### config.mk
export PLATFORM = ihp-sg13g2
export DESIGN_NAME = uart_tx_flat
export DESIGN_NICKNAME = d
export VERILOG_FILES = /design/src/rtl/uart_tx_if.sv /design/src/rtl/uart_tx.sv /design/src/flat_wrapper.sv
export SDC_FILE = /design/constraint.sdc
export NUM_CORES = 1
export LEC_CHECK = 0
export BUFFER_PORTS_ARGS = -buffer_cell sg13g2_buf_2
export CORE_ASPECT_RATIO = 1.25
export CORE_MARGIN = 20
export CORE_UTILIZATION = 40
export DETAILED_ROUTE_END_ITERATION = 6
export PLACE_DENSITY = 0.69
export SETUP_SLACK_MARGIN = 0.05
export SLEW_MARGIN = 20
export SYNTH_ARGS = -nofsm -noshare
export SYNTH_HDL_FRONTEND = slang
export SYNTH_SLANG_ARGS = --single-unit
### constraint.sdc
create_clock -name clock -period 1.2 [get_ports clock]
set_input_delay 0.24 -clock clock [delete_from_list [all_inputs] [get_ports clock]]
set_output_delay 0.24 -clock clock [all_outputs]
set_load 0.005 [all_outputs]
### src/rtl/uart_tx_if.sv
// rtl/uart_tx_if.sv - host-side word handshake (data/valid/ready) for uart_tx
interface uart_tx_if #(
    parameter int W = 8
);
    logic [W-1:0] data;
    logic         valid;
    logic         ready;

    modport master (output data, output valid, input ready);
    modport slave  (input data, input valid, output ready);
endinterface

### src/rtl/uart_tx.sv
// rtl/uart_tx.sv - UART transmitter with internal bit divider; optional parity via UART_TX_PARITY_EN
module uart_tx #(
    parameter int DIV  = 434,
    parameter int W    = 8,
    parameter int STOP = 1
`ifdef UART_TX_PARITY_EN
    ,
    parameter bit ODD  = 1'b0
`endif
) (
    input  logic     clock,
    input  logic     reset,
    uart_tx_if.slave bus,
    output logic     txd
);
    localparam int DW = (DIV > 1) ? $clog2(DIV) : 1;
    localparam int BW = $clog2(W + 1);
    localparam logic [DW-1:0] DIV_LAST  = DW'(DIV - 1);
    localparam logic [DW-1:0] DIV_PRE   = DW'(DIV - 2);
    localparam logic [BW-1:0] BIT_LAST  = BW'(W - 1);
    localparam logic [BW-1:0] STOP_LAST = BW'(STOP - 1);

    typedef enum logic [2:0] {
        S_IDLE   = 3'd0,
        S_START  = 3'd1,
        S_DATA   = 3'd2,
`ifdef UART_TX_PARITY_EN
        S_PARITY = 3'd3,
`endif
        S_STOP   = 3'd4
    } state_t;

    state_t        state_q, state_d;
    logic [DW-1:0] div_q, div_d;
    logic [W-1:0]  sh_q, sh_d;
    logic [BW-1:0] bit_q, bit_d;
    logic          txd_q, txd_d;
    logic          ready_q, ready_d;
    logic          accept;
    logic          div_end;
`ifdef UART_TX_PARITY_EN
    logic          par_q, par_d;
`endif

    // Next-state: frame sequencing, bit-period divider, shift register and registered outputs
    always_comb begin
        state_d = state_q;
        div_d   = div_q + DW'(1);
        sh_d    = sh_q;
        bit_d   = bit_q;
        txd_d   = txd_q;
        ready_d = ready_q;
`ifdef UART_TX_PARITY_EN
        par_d   = par_q;
`endif
        accept  = bus.valid & ready_q;
        div_end = (div_q == DIV_LAST);

        case (state_q)
            S_IDLE: begin
                div_d   = '0;
                txd_d   = 1'b1;
                ready_d = 1'b1;
            end
            S_START: begin
                if (div_end) begin
                    state_d = S_DATA;
                    div_d   = '0;
                    txd_d   = sh_q[0];
                    sh_d    = sh_q >> 1;
                    bit_d   = '0;
                end
            end
            S_DATA: begin
                if (div_end) begin
                    div_d = '0;
                    if (bit_q == BIT_LAST) begin
`ifdef UART_TX_PARITY_EN
                        state_d = S_PARITY;
                        txd_d   = par_q;
`else
                        state_d = S_STOP;
                        txd_d   = 1'b1;
                        bit_d   = '0;
`endif
                    end else begin
                        txd_d = sh_q[0];
                        sh_d  = sh_q >> 1;
                        bit_d = bit_q + BW'(1);
                    end
                end
            end
`ifdef UART_TX_PARITY_EN
            S_PARITY: begin
                if (div_end) begin
                    state_d = S_STOP;
                    div_d   = '0;
                    txd_d   = 1'b1;
                    bit_d   = '0;
                end
            end
`endif
            S_STOP: begin
                // Open the handshake one cycle early so a new word can start with no idle gap
                if (bit_q == STOP_LAST && div_q == DIV_PRE) begin
                    ready_d = 1'b1;
                end
                if (div_end) begin
                    div_d = '0;
                    if (bit_q == STOP_LAST) begin
                        state_d = S_IDLE;
                        txd_d   = 1'b1;
                        ready_d = 1'b1;
                    end else begin
                        bit_d = bit_q + BW'(1);
                    end
                end
            end
            default: begin
                state_d = S_IDLE;
                div_d   = '0;
                txd_d   = 1'b1;
                ready_d = 1'b1;
            end
        endcase

        // Acceptance overrides IDLE and the final stop cycle alike
        if (accept) begin
            state_d = S_START;
            div_d   = '0;
            sh_d    = bus.data;
            bit_d   = '0;
            txd_d   = 1'b0;
            ready_d = 1'b0;
`ifdef UART_TX_PARITY_EN
            par_d   = (^bus.data) ^ ODD;
`endif
        end
    end

    // State register with synchronous active-high reset; reset aborts any frame in flight
    always_ff @(posedge clock) begin
        if (reset) begin
            state_q <= S_IDLE;
            div_q   <= '0;
            sh_q    <= '0;
            bit_q   <= '0;
            txd_q   <= 1'b1;
            ready_q <= 1'b0;
`ifdef UART_TX_PARITY_EN
            par_q   <= 1'b0;
`endif
        end else begin
            state_q <= state_d;
            div_q   <= div_d;
            sh_q    <= sh_d;
            bit_q   <= bit_d;
            txd_q   <= txd_d;
            ready_q <= ready_d;
`ifdef UART_TX_PARITY_EN
            par_q   <= par_d;
`endif
        end
    end

    assign txd       = txd_q;
    assign bus.ready = ready_q;
endmodule
### src/flat_wrapper.sv
// flat-port wrapper written by rule: the top's interface ports become plain ports
module uart_tx_flat 
#(
    parameter int DIV  = 434,
    parameter int W    = 8,
    parameter int STOP = 1

)
  (clock, reset, txd, bus_data, bus_valid, bus_ready);
  uart_tx_if #(.W(W)) bus_i ();
  input  logic clock;
  input  logic reset;
  output logic txd;
  input wire logic [$bits(bus_i.data)-1:0] bus_data;
  input wire logic [$bits(bus_i.valid)-1:0] bus_valid;
  output wire logic [$bits(bus_i.ready)-1:0] bus_ready;
  assign bus_i.data = bus_data;
  assign bus_i.valid = bus_valid;
  assign bus_ready = bus_i.ready;
  uart_tx #(.DIV(DIV), .W(W), .STOP(STOP)) u_core (.clock(clock), .reset(reset), .bus(bus_i), .txd(txd));
endmodule
-- Yosys cells after proc, flatten, opt, wreduce, memory -nomap -nowiden
Cells that the tools add are included.
Widths: inputs -> output; s select.
- div/mod/pow operators: 0
- reductions and logical operators: 14
- multipliers: 0
- bitwise logic cells: 3
- equal/unequal tests: 19
- magnitude comparators: 0
- multiplexer cells: 29
- shift-type cells: 0
- $add $sub $neg: 2
- operators with widths (operator ; number):
    $mux 8 ; 4
    $mux 4 ; 5
    $eq 9x9->1 const B ; 2
    $pmux 8 s2 ; 1
    $mux 3 ; 5
    $ne 3x1->1 const B ; 5
    $ne 2x1->1 const B ; 6
    $pmux 3 s4 ; 1
    $pmux 4 s3 ; 1
    $reduce_and 6->1 ; 2
    $mux 1 ; 10
    $add 9x1->9 const B ; 1
    $reduce_and 4->1 ; 2
    $reduce_bool 3->1 ; 2
    $reduce_and 5->1 ; 1
    $add 4x1->4 const B ; 1
    $eq 4x3->1 const B ; 1
    $logic_not 4->1 ; 1
    $reduce_or 2->1 ; 2
    $reduce_or 4->1 ; 1
    $eq 3x1->1 const B ; 1
    $eq 3x2->1 const B ; 1
    $eq 3x3->1 const B ; 1
    $logic_not 3->1 ; 1
    8 further kinds ; 9
- ROM bits: 0
- latch bits: 0
- memories: 0
- bits in writable memories: 0
- output and inout port bits: 2
- bits in registers: 26

-- Logic depth before layout (Yosys ltp)
Gate-level depths: netlist of run 1.
- depth after elaboration: 6
- mapped depth: 7
- depth with buffers taken out: 5

-- Worst setup path after synthesis of run 1
Ideal clock, no wire load.
- path kind: register to register
- start point: register u_core.bit_q[0]
- end point: register u_core.bit_q[3]
- library setup time: 0.128 ns
- arrival: 0.970 ns
- data required time: 1.072 ns
- slack: 0.103 ns
- stages on the path, launching flop included: 7
- path through: dfrbpq_1 or4_1 buf_2 or3_1 nand4_1 or4_1 a21oi_1
- cells in the longest elaborated chain, start to end: 4
- RTL lines (element ; line ; source):
    start, declared ; uart_tx.sv:36 ; logic [BW-1:0] bit_q, bit_d;
    start signal, assigned ; uart_tx.sv:157 ; bit_q <= bit_d;
    $add 4x1->4 or $eq 4x3->1 (tied branches) ; uart_tx.sv:89, uart_tx.sv:115, uart_tx.sv:77 ;
    $mux 4 (on tied branches) ; uart_tx.sv:110, uart_tx.sv:77 ;
    $mux 4 (on tied branches) ; uart_tx.sv:108, uart_tx.sv:75 ;
    $pmux 4 s3 ; uart_tx.sv:59 ; case (state_q)
Several ways; a longest one is shown, not always the timed one. The select of a mux whose other input is x is not followed.
A chain may end at the register's enable or synchronous reset.

-- Worst setup path after layout of run 1
- start point: register u_core.bit_q[1]
- end point: register u_core.sh_q[0]
- cells in the longest elaborated chain, start to end: 3
- RTL lines (element ; line ; source):
    $eq 4x3->1 ; uart_tx.sv:77 ; if (bit_q == BIT_LAST) begin
    $ne 3x2->1 (no line) ; n/a ;
    $reduce_and 4->1 (no line) ; n/a ;
    end signal, assigned ; uart_tx.sv:146 ; sh_q <= '0;
    end signal, assigned ; uart_tx.sv:156 ; sh_q <= sh_d;
    end, declared ; uart_tx.sv:35 ; logic [W-1:0] sh_q, sh_d;
Every way passes these cells.

==> results of run 1 <==
[worst max-delay path by stage]
stage               cells after the start                           start                      endpoint
finish                                  5    u_core.bit_q[1]$_SDFFE_PP0P_   u_core.sh_q[0]$_SDFFE_PP0P_
global route                            5      u_core.div_q[8]$_SDFF_PP0_  u_core.bit_q[3]$_SDFFE_PP0P_
CTS                                     6      u_core.div_q[7]$_SDFF_PP0_   u_core.sh_q[0]$_SDFFE_PP0P_
detailed placement                      6  u_core.state_q[2]$_SDFFE_PP0P_    u_core.div_q[3]$_SDFF_PP0_
global placement                        5  u_core.state_q[2]$_SDFFE_PP0P_   u_core.sh_q[6]$_SDFFE_PP0P_
floorplan                               6    u_core.bit_q[0]$_SDFFE_PP0P_  u_core.bit_q[3]$_SDFFE_PP0P_
[power groups by stage]
stage / combinational (uW) / clock (uW) / sequential, uW
final: 178 / 350 / 1220
after global routing: 200 / 404 / 1220
after CTS: 171 / 366 / 1220
after detailed placement: 168 / 0 / 1240
after global placement: 168 / 0 / 1240
after floorplan: 117 / 0 / 1240
[synth_stat cells (5+ instances only)]
cell type	count
inv_1	7
nor2_1	18
a21oi_1	17
nand2_1	14
nand3_1	5
xor2_1	6
nand2b_1	9
dfrbpq_1	26
o21ai_1	16
nor3_1	16
[registers in the layout (all words and copies together), names as in the netlist]
name,cells
u_core.txd,1
u_core.div_q,9
u_core.bus.ready,1
u_core.bit_q,4
u_core.state_q,3
u_core.sh_q,8
[through the flow]
step / hold WS [ns] / std cells / cell area, sq um / utilization (%) / total power (uW)
3_3_place_gp: 0.309 / 223 / 3050 / 48.4 / 1410
2_1_floorplan: 0.287 / 198 / 2850 / - / 1350
4_1_cts: 0.181 / 231 / 3160 / 50.2 / 1760
6_report: 0.184 / 238 / 3240 / 51.4 / 1750
5_1_grt: 0.177 / 238 / 3240 / 51.4 / 1830
3_5_place_dp: 0.302 / 223 / 3050 / 48.4 / 1410
[logic make-up (layout without fill, tap and decap cells)]
group / Yosys count / after routing
other: 1 / 26
AND/OR/NAND/NOR: 83 / 83
XOR/XNOR: 10 / 10
buffers and inverters: 13 / 53
AO/OA/AOI/OAI: 39 / 39
flip-flops: 26 / 26
multiplexers: 1 / 1
[cell type report]
cell class,instances,area (sq um)
tie,26,189
sequential,26,1280
timing repair buffer,39,337
fill,397,3060
inverter,7,38.1
clock buffer,5,72.6
multi-input combinational,133,1310
clock inverter,2,10.9
[metal layers]
| layer | vias up | share of wire (%) | track usage (%) | wire length [microns] |
|---|---|---|---|---|
| Metal1 | 727 | - | - | - |
| Metal2 | 580 | 59 | 12.4 | 2670 |
| Metal3 | 17 | 39 | 6.21 | 1740 |
| Metal4 | 0 | 1.9 | 0 | 84 |
| Metal5 | - | 0 | 0 | 0 |
[timing repair]
| item | CTS | global route |
|---|---|---|
| endpoints found under the setup margin | 13 | 24 |
| setup buffers | 1 | 7 |
| hold buffers | 0 | 0 |
| gates resized for setup | 2 | 9 |
| pin swaps | 2 | 4 |
[layout by cell type, fill, tap and decap left out, drive strengths merged]
cell type	Yosys	layout
nor2	19	19
inv	7	9
or2	1	1
a22oi	2	2
or3	1	1
a221oi	2	2
and2	4	4
nand3b	1	1
nand2	14	14
mux2	1	1
nand2b	9	9
nor2b	3	3
or4	3	3
tiehi	1	26
a21oi	18	18
nor4	2	2
a21o	1	1
and4	1	1
o21ai	16	16
xor2	6	6
xnor2	4	4
buf	6	44
dfrbpq	26	26
nand3	5	5
nor3	16	16
nand4	4	4
==> metrics.yaml, run 1 <==
status:
  outcome: "finished, final reports clean"
final_layout:
  drive_gt1_share_pct: 15.5
  final_nets: 249
  insertedDiodeCount: 0
  synthToLayoutAreaGrowth_pct: 21.6
place:
  numPortBuffers: 12
  gp_congestion: 0.469
  post-place-ws_ns: 0.0439
  hpwlAfterDp_microns: 3320
sta:
  slew-limit-headroom_pct: 92.9
  fin_crit_sh_pct: 94.3
  slew_viol_final: 0
  setup_violations: 0
  drv_fanout: 0
  worstMarginPinSlew_ns: 0.178
  hold_violations: 0
  period_needed_ns: 1.13
  fmax_mhz: 883
  skew_ns: 0.00530
  fin_tns_setup_ns: 0
  grt_setup_unrepaired: "yes"
  fin_ws_ns: 0.0679
pwr:
  ir_drop_v: 0.00373
  pwr-share-seq_pct: 69.9
  p_int_uw: 1440
  p_per_area_mw_per_mm2: 541
  p_sw_uw: 310
  switching_share_pct: 17.7
  leakage_uw: 0.198
  pwr-share-clk_pct: 20.0
  p_comb_share_pct: 10.1
worst_setup_path:
  worstPathMaxFanout: 7
  r2r-start: "u_core.bit_q[1]$_SDFFE_PP0P_"
  reg2reg_slack_ns: 0.07
  cp_top_family: "compound AO/OA/AOI/OAI gates"
  critPathSlowestCell: "dfrbpq_1"
  rr_worst_depth: 5
  crit_path_end_kind: "register"
  crit_path_start_kind: "register"
  cp_num_buf_inv: 0
  path_class: "reg2reg"
  worstPathCellList: "nand3_1 -> or2_1 -> a21o_2 -> a221oi_1 -> nor3_1"
  cp.arrival_ns: 1.20
  cp_data_required_time_ns: 1.27
  regToRegEndpoint: "u_core.sh_q[0]$_SDFFE_PP0P_"
  cpPeakStageDelay_ns: 0.24
synthesis:
  synth_top_area_share_pct: 47.8
  synth_cell_types: 31
  syn_area_per_cell_sq_um: 15.4
  ys_seq_area_share_pct: 47.8
  synth_mux_area_share_pct: 0.681
  synthTopCellsByArea: "dfrbpq_1 48%, a21oi_1 5.8%, nor3_1 5.4%"
  netlist_instances: 173
  syn_area_sq_mm: 0.00267
  yosys.area_share.simple_pct: 28.3
  synth_top_cell_by_area: "dfrbpq_1"
  synth_compound_area_share_pct: 14.2
  synthXorXnorAreaFrac_pct: 5.45
  yosysWarnings: 1
  synth_comb_area_leader: "simple AND/OR/NAND/NOR gates"
  ys_ff_latch: 26
  synth_ff_type: "dfrbpq_1"
die:
  die_x_microns: 113
  fp.dieH_microns: 131
  core_area_sq_mm: 0.00630
  rows: 23
  io_pins: 13
  start_util_pct: 42.3
  die-area_sq_mm: 0.0148
  tap_cells: 0
clocking:
  htree_levels: 2
  cts_buffer_depth: 2
  clk_root_buffer_cell: "buf_4"
  cts_sinks: 26
  tritoncts: "built"
  cts_buffers: 5
  clk_latency_ns: 0.20
  clk_pin_slew_ns: 0.05
routing:
  vias: 1324
  totalWireLength_microns: 4500
  first_iter_violations: 79
  wl_per_cell_microns: 18.9
  first_pass_iters: 4
  vias_per_cell: 5.56
  ant_nets: 0
  drc: 0
worst_hold_path:
  min_path_cells: 2
  hold_start: "reset"
  min_to: "u_core.sh_q[7]$_SDFFE_PP0P_"
  min_path_type: "in2reg"
grt:
  grt_antenna_before_repair: 0
  grt_usage_pct: 4.48
  grt_overflow: 0
  grt_pass1_vias: 1311
  grt_max_degree: 9
  grt_pass1_wl_microns: 7450
run:
  cap_violations: 0
Note: power is estimated with default switching activity, not from simulation.
==> run 2, diff against run 1 <==
- CORE_MARGIN: 20 -> 30
==> metrics.yaml, run 2 (synthesis results as in run 1) <==
status:
  outcome: "finished, final reports clean"
place:
  post-place-ws_ns: 0.0431  # -0.000809 ns
  gp_congestion: 0.477  # +1.7%
  hpwlAfterDp_microns: 3650  # +9.9%
  numPortBuffers: 12  # unchanged
sta:
  skew_ns: 0.00478  # -0.000519 ns
  fmax_mhz: 886  # +0.30%
  hold_slack_ns: 0.186  # +0.00166 ns
  slew-limit-headroom_pct: 91.6  # -1.3 points
  grt_setup_unrepaired: "yes"
  fin_tns_setup_ns: 0  # unchanged
  slew_viol_final: 0  # unchanged
  hold_violations: 0  # unchanged
  drv_fanout: 0  # unchanged
  fin_ws_ns: 0.0713  # +0.00337 ns
  setup_violations: 0  # unchanged
  worstMarginPinSlew_ns: 0.211  # +0.0337 ns
  fin_crit_sh_pct: 94.1  # -0.28 points
  period_needed_ns: 1.13  # -0.00337 ns
die:
  die-area_sq_mm: 0.0201  # +36%
  start_util_pct: 40.5  # -1.8 points
  rows: 24  # +4.3%
  tap_cells: 0  # unchanged
  fp.dieH_microns: 151  # +15%
  core_area_sq_mm: 0.00658  # +4.3%
  io_pins: 13  # unchanged
  die_x_microns: 133  # +18%
final_layout:
  synthToLayoutAreaGrowth_pct: 21.6  # about the same
  regMostFlops: "u_core.div_q"
  largest_reg_flops: 9  # unchanged
  drive_gt1_share_pct: 17.2  # +1.6 points
  final_nets: 250  # +0.40%
  final_cell_mix: "26 x tiehi, 20 x buf_1, 20 x dfrbpq_1"
  reg.largest.list: "u_core.div_q (9), u_core.sh_q (8), u_core.bit_q (4)"
  insertedDiodeCount: 0  # unchanged
  final_common_cell: "tiehi"
  num-fill-cells: 409  # +3.0%
grt:
  grt_pass1_vias: 1385  # +5.6%
  grt_usage_pct: 3.24  # -1.2 points
  grt_antenna_before_repair: 0  # unchanged
  grt_pass1_wl_microns: 7520  # +0.97%
  grt_max_degree: 9  # unchanged
  grt_overflow: 0  # unchanged
clocking:
  cts_buffer_depth: 2  # unchanged
  clk_latency_ns: 0.19  # about the same
  cts_buffers: 5  # unchanged
  htree_levels: 2  # unchanged
  postCtsHoldBufs: 0  # unchanged
  cts_sinks: 26  # unchanged
  tritoncts: "built"
  clk_root_buffer_cell: "buf_4"
  clk_pin_slew_ns: 0.05  # about the same
worst_hold_path:
  min_path_type: "in2reg"
pwr:
  power_uw: 1750  # -0.33%
  p_per_area_mw_per_mm2: 539  # -0.39%
  leakage_uw: 0.218  # +10%
  ir_drop_v: 0.00317  # -15%
worst_setup_path:
  crit_path_end_kind: "register"
  critPathSlowestCell: "dfrbpq_2"
  crit_path_start_kind: "register"
  path_class: "reg2reg"
  worstPathMaxFanout: 6  # -1
  worstPathCellList: "buf_2 -> xor2_1 -> nand2_2 -> nor4_2 -> buf_1 -> nand3b_1 -> a21oi_1"
  cp.arrival_ns: 1.20  # about the same
  cpPeakStageDelay_ns: 0.22  # -0.02 ns
  cp_data_required_time_ns: 1.27  # about the same
routing:
  first_iter_violations: 39  # -51%
  wl_metal3_microns: 1800  # +3.4%
  metal4_length_microns: 133  # +58%
  vias: 1336  # +0.91%
  wl_per_cell_microns: 19.4  # +2.5%
  totalWireLength_microns: 4640  # +3.0%
  wl_metal2_microns: 2700  # +0.93%
  ant_nets: 0  # unchanged
  drc: 0  # unchanged
  first_pass_iters: 4  # unchanged
  vias_per_cell: 5.59  # +0.48%
run:
  cap_violations: 0  # unchanged
run 2: path summary, 6_finish.rpt:
kind / from / to / slack, ns / cells past startpoint
worst min-delay path: reset / u_core.state_q[0]$_SDFFE_PP0P_ / 0.19 / 2
worst max register to register: u_core.state_q[1]$_SDFFE_PP0P_ / u_core.bit_q[1]$_SDFFE_PP0P_ / 0.07 / 7
worst max-delay path: u_core.state_q[1]$_SDFFE_PP0P_ / u_core.bit_q[1]$_SDFFE_PP0P_ / 0.07 / 7
worst min register to register: u_core.bit_q[3]$_SDFFE_PP0P_ / u_core.bit_q[3]$_SDFFE_PP0P_ / 0.32 / 2
run 2: critical path, delay by kind of cell (launching register included):
family | cells | cell delay, ns
xor gates and xnor gates | 1 | 0.13
buffers and inverters | 2 | 0.23
AOI/OAI and AO/OA | 1 | 0.08
and+or+nand+nor | 3 | 0.35
DFF | 1 | 0.22
run 2: area by class of cell:
cell class / instances / area (sq um) / area share (%)
sequential: 26 / 1280 / 39.6
clock inverter: 2 / 10.9 / 0.336
inverter: 7 / 38.1 / 1.18
tie: 26 / 189 / 5.82
multi-input combinational: 133 / 1310 / 40.4
timing repair buffer: 40 / 337 / 10.4
clock buffer: 5 / 72.6 / 2.24
run 2: metal layers:
layer / global-route usage, % / part of all wire, % / up-vias
Metal4: 0 / 2.9 / 0
Metal2: 8.31 / 58 / 580
Metal3: 4.99 / 39 / 26
Metal5: 0 / 0 / -
Metal1: - / - / 730
run 2: timing repair:
item	CTS	global route
pin swaps	1	7
endpoints found under the setup margin	1	21
setup buffers	1	6
resized for setup	0	17
run 2: metrics by stage:
step / std cells / utilization (%) / instance area [sq um]
after floorplan: 198 / - / 2850
after global placement: 225 / 46.5 / 3060
after detailed placement: 225 / 46.5 / 3060
after CTS: 233 / 48.0 / 3160
after global routing: 239 / 49.3 / 3240
final: 239 / 49.3 / 3240
run 2: where the power goes:
part           switching, uW  internal [uW]
clock network            180            159
registers               13.1           1210
logic                    109           72.3
total                    302           1440
==> run 3, diff against run 2 <==
- clock period: 1.2 -> 1 ns (I/O delays scaled with it)
==> metrics.yaml, run 3 (synthesis results as in run 1) <==
final_layout:
  final_cells: 288  # +21%
  reg.largest.list: "u_core.div_q (9), u_core.sh_q (8), u_core.bit_q (4)"
  drive_gt1_share_pct: 32.3  # +15 points
  insertedDiodeCount: 0  # unchanged
  final_nets: 298  # +19%
  largest_reg_flops: 9  # unchanged
  final_common_cell: "buf_1"
  regMostFlops: "u_core.div_q"
  synthToLayoutAreaGrowth_pct: 49.3
  final_cell_mix: "53 x buf_1, 26 x tiehi, 23 x buf_2"
pwr:
  leakage_uw: 0.186  # -15%
  ir_drop_v: 0.00471  # +48%
  p_per_area_mw_per_mm2: 559  # +3.8%
  power_uw: 2220  # +27%
grt:
  grt_usage_pct: 3.73  # +0.49 points
  grt_max_degree: 9  # unchanged
  grt_antenna_before_repair: 0  # unchanged
  grt_pass1_wl_microns: 8810  # +17%
  grt_overflow: 0  # unchanged
  grt_pass1_vias: 1486  # +7.3%
clocking:
  clk_root_buffer_cell: "buf_4"
  tritoncts: "built"
  cts_sinks: 26  # unchanged
  htree_levels: 2  # unchanged
  postCtsHoldBufs: 0  # unchanged
  cts_buffers: 5  # unchanged
  clk_latency_ns: 0.20  # about the same
  cts_buffer_depth: 2  # unchanged
  clk_pin_slew_ns: 0.05  # about the same
die:
  die_x_microns: 133  # unchanged
  io_pins: 13  # unchanged
  rows: 24  # unchanged
  die-area_sq_mm: 0.0201  # unchanged
  tap_cells: 0  # unchanged
  fp.dieH_microns: 151  # unchanged
  core_area_sq_mm: 0.00658  # unchanged
  start_util_pct: 40.5  # unchanged
routing:
  wl_per_cell_microns: 19.1  # -1.4%
  wl_metal2_microns: 3250  # +21%
  wl_metal3_microns: 2030  # +13%
  drc: 0  # unchanged
  first_pass_iters: 4  # unchanged
  vias: 1550  # +16%
  metal4_length_microns: 222  # +67%
  ant_nets: 0  # unchanged
  first_iter_violations: 82  # +110%
  vias_per_cell: 5.38  # -3.7%
  totalWireLength_microns: 5510  # +19%
worst_setup_path:
  regToRegEndpoint: "u_core.bit_q[3]$_SDFFE_PP0P_"
  worstPathCellList: "xor2_1 -> mux2_1 -> nand4_1 -> buf_1 -> or4_1 -> a21oi_2"
  cp.arrival_ns: 1.18  # -0.02 ns
  crit_path_start_kind: "register"
  crit_path_end: "u_core.bit_q[3]$_SDFFE_PP0P_"
  crit_path_start: "u_core.state_q[2]$_SDFFE_PP0P_"
  r2r-start: "u_core.state_q[2]$_SDFFE_PP0P_"
  path_class: "reg2reg"
  crit_path_end_kind: "register"
  worstPathMaxFanout: 4  # -2
  reg2reg_slack_ns: -0.10  # -0.18 ns
  rr_worst_depth: 6  # -1
  critPathSlowestCell: "dfrbpq_2"
  cpPeakStageDelay_ns: 0.23  # about the same
  cp_data_required_time_ns: 1.07  # -0.20 ns
place:
  placed_cells: 257  # +14%
  post-place-ws_ns: -0.0775  # -0.121 ns
  numPortBuffers: 12  # unchanged
  hpwlAfterDp_microns: 3790  # +3.9%
  gp_congestion: 0.477  # unchanged
run:
  cap_violations: 0  # unchanged
sta:
  fin_tns_setup_ns: -1.27  # -1.27 ns
  fin_ws_ns: -0.104  # -0.176 ns
  worstMarginPinSlew_ns: 0.229  # +0.0173 ns
  slew-limit-headroom_pct: 90.9  # -0.69 points
  period_needed_ns: 1.10  # -0.0245 ns
  drv_fanout: 0  # unchanged
  slew_viol_final: 0  # unchanged
  fmax_mhz: 906  # +2.2%
  grt_setup_unrepaired: "yes"
  hold_violations: 0  # unchanged
  setup_violations: 25  # +25
  skew_ns: 0.00341  # -0.00137 ns
  fin_crit_sh_pct: 110  # +16 points
status:
  violations: "setup timing"
  outcome: "finished, violations left"
worst_hold_path:
  min_path_type: "in2reg"
run 3: what timing repair did:
item,in CTS,in global routing
setup buffers,9,15
gates resized for setup,43,19
pin swaps,47,30
endpoints found under the setup margin,26,26
run 3: through the flow:
stage	hold slack (ns)	util, %	cell area [sq um]
floorplan	0.253	-	2880
global placement	0.313	50.8	3340
detailed placement	0.319	50.8	3340
CTS	0.136	57.2	3760
global route	0.131	60.5	3980
finish	0.141	60.5	3980
run 3: critical path: cells and delay by family (launching register included):
kind / cells / cell delay [ns]
buffers and inverters: 1 / 0.10
and+or+nand+nor: 2 / 0.31
xor gates and xnor gates: 1 / 0.14
muxes: 1 / 0.13
DFF: 1 / 0.23
AOI/OAI and AO/OA: 1 / 0.07
run 3: worst min path at each step:
stage / startpoint / to / slack, ns / cells after the start
floorplan: reset / u_core.sh_q[7]$_SDFFE_PP0P_ / 0.25 / 1
detailed placement: u_core.sh_q[0]$_SDFFE_PP0P_ / u_core.sh_q[0]$_SDFFE_PP0P_ / 0.32 / 2
global route: reset / u_core.sh_q[7]$_SDFFE_PP0P_ / 0.13 / 2
finish: reset / u_core.sh_q[7]$_SDFFE_PP0P_ / 0.14 / 2
CTS: reset / u_core.sh_q[7]$_SDFFE_PP0P_ / 0.14 / 2
global placement: u_core.bus.ready$_SDFFE_PP0N_ / u_core.bus.ready$_SDFFE_PP0N_ / 0.31 / 2
run 3: where the power goes:
| group | total [uW] | internal (uW) | switching [uW] |
|---|---|---|---|
| Sequential | 1480 | 1460 | 20.0 |
| Combinational | 317 | 145 | 171 |
| Clock | 432 | 202 | 229 |
run 3: final cells by class:
| class | count | area (sq um) |
|---|---|---|
| Clock inverter | 2 | 10.9 |
| Fill cell | 356 | 2600 |
| Inverter | 7 | 38.1 |
| Multi-Input combinational cell | 133 | 1500 |
| Sequential cell | 26 | 1290 |
| Clock buffer | 6 | 79.8 |
| Timing Repair Buffer | 88 | 875 |
| Tie cell | 26 | 189 |
run 3: metal layers:
metal	GRT usage, %	vias up	share of wire (%)
Metal5	0	-	0
Metal3	4.83	31	37
Metal1	-	825	-
Metal4	0.0893	0	4.0
Metal2	10.7	694	59
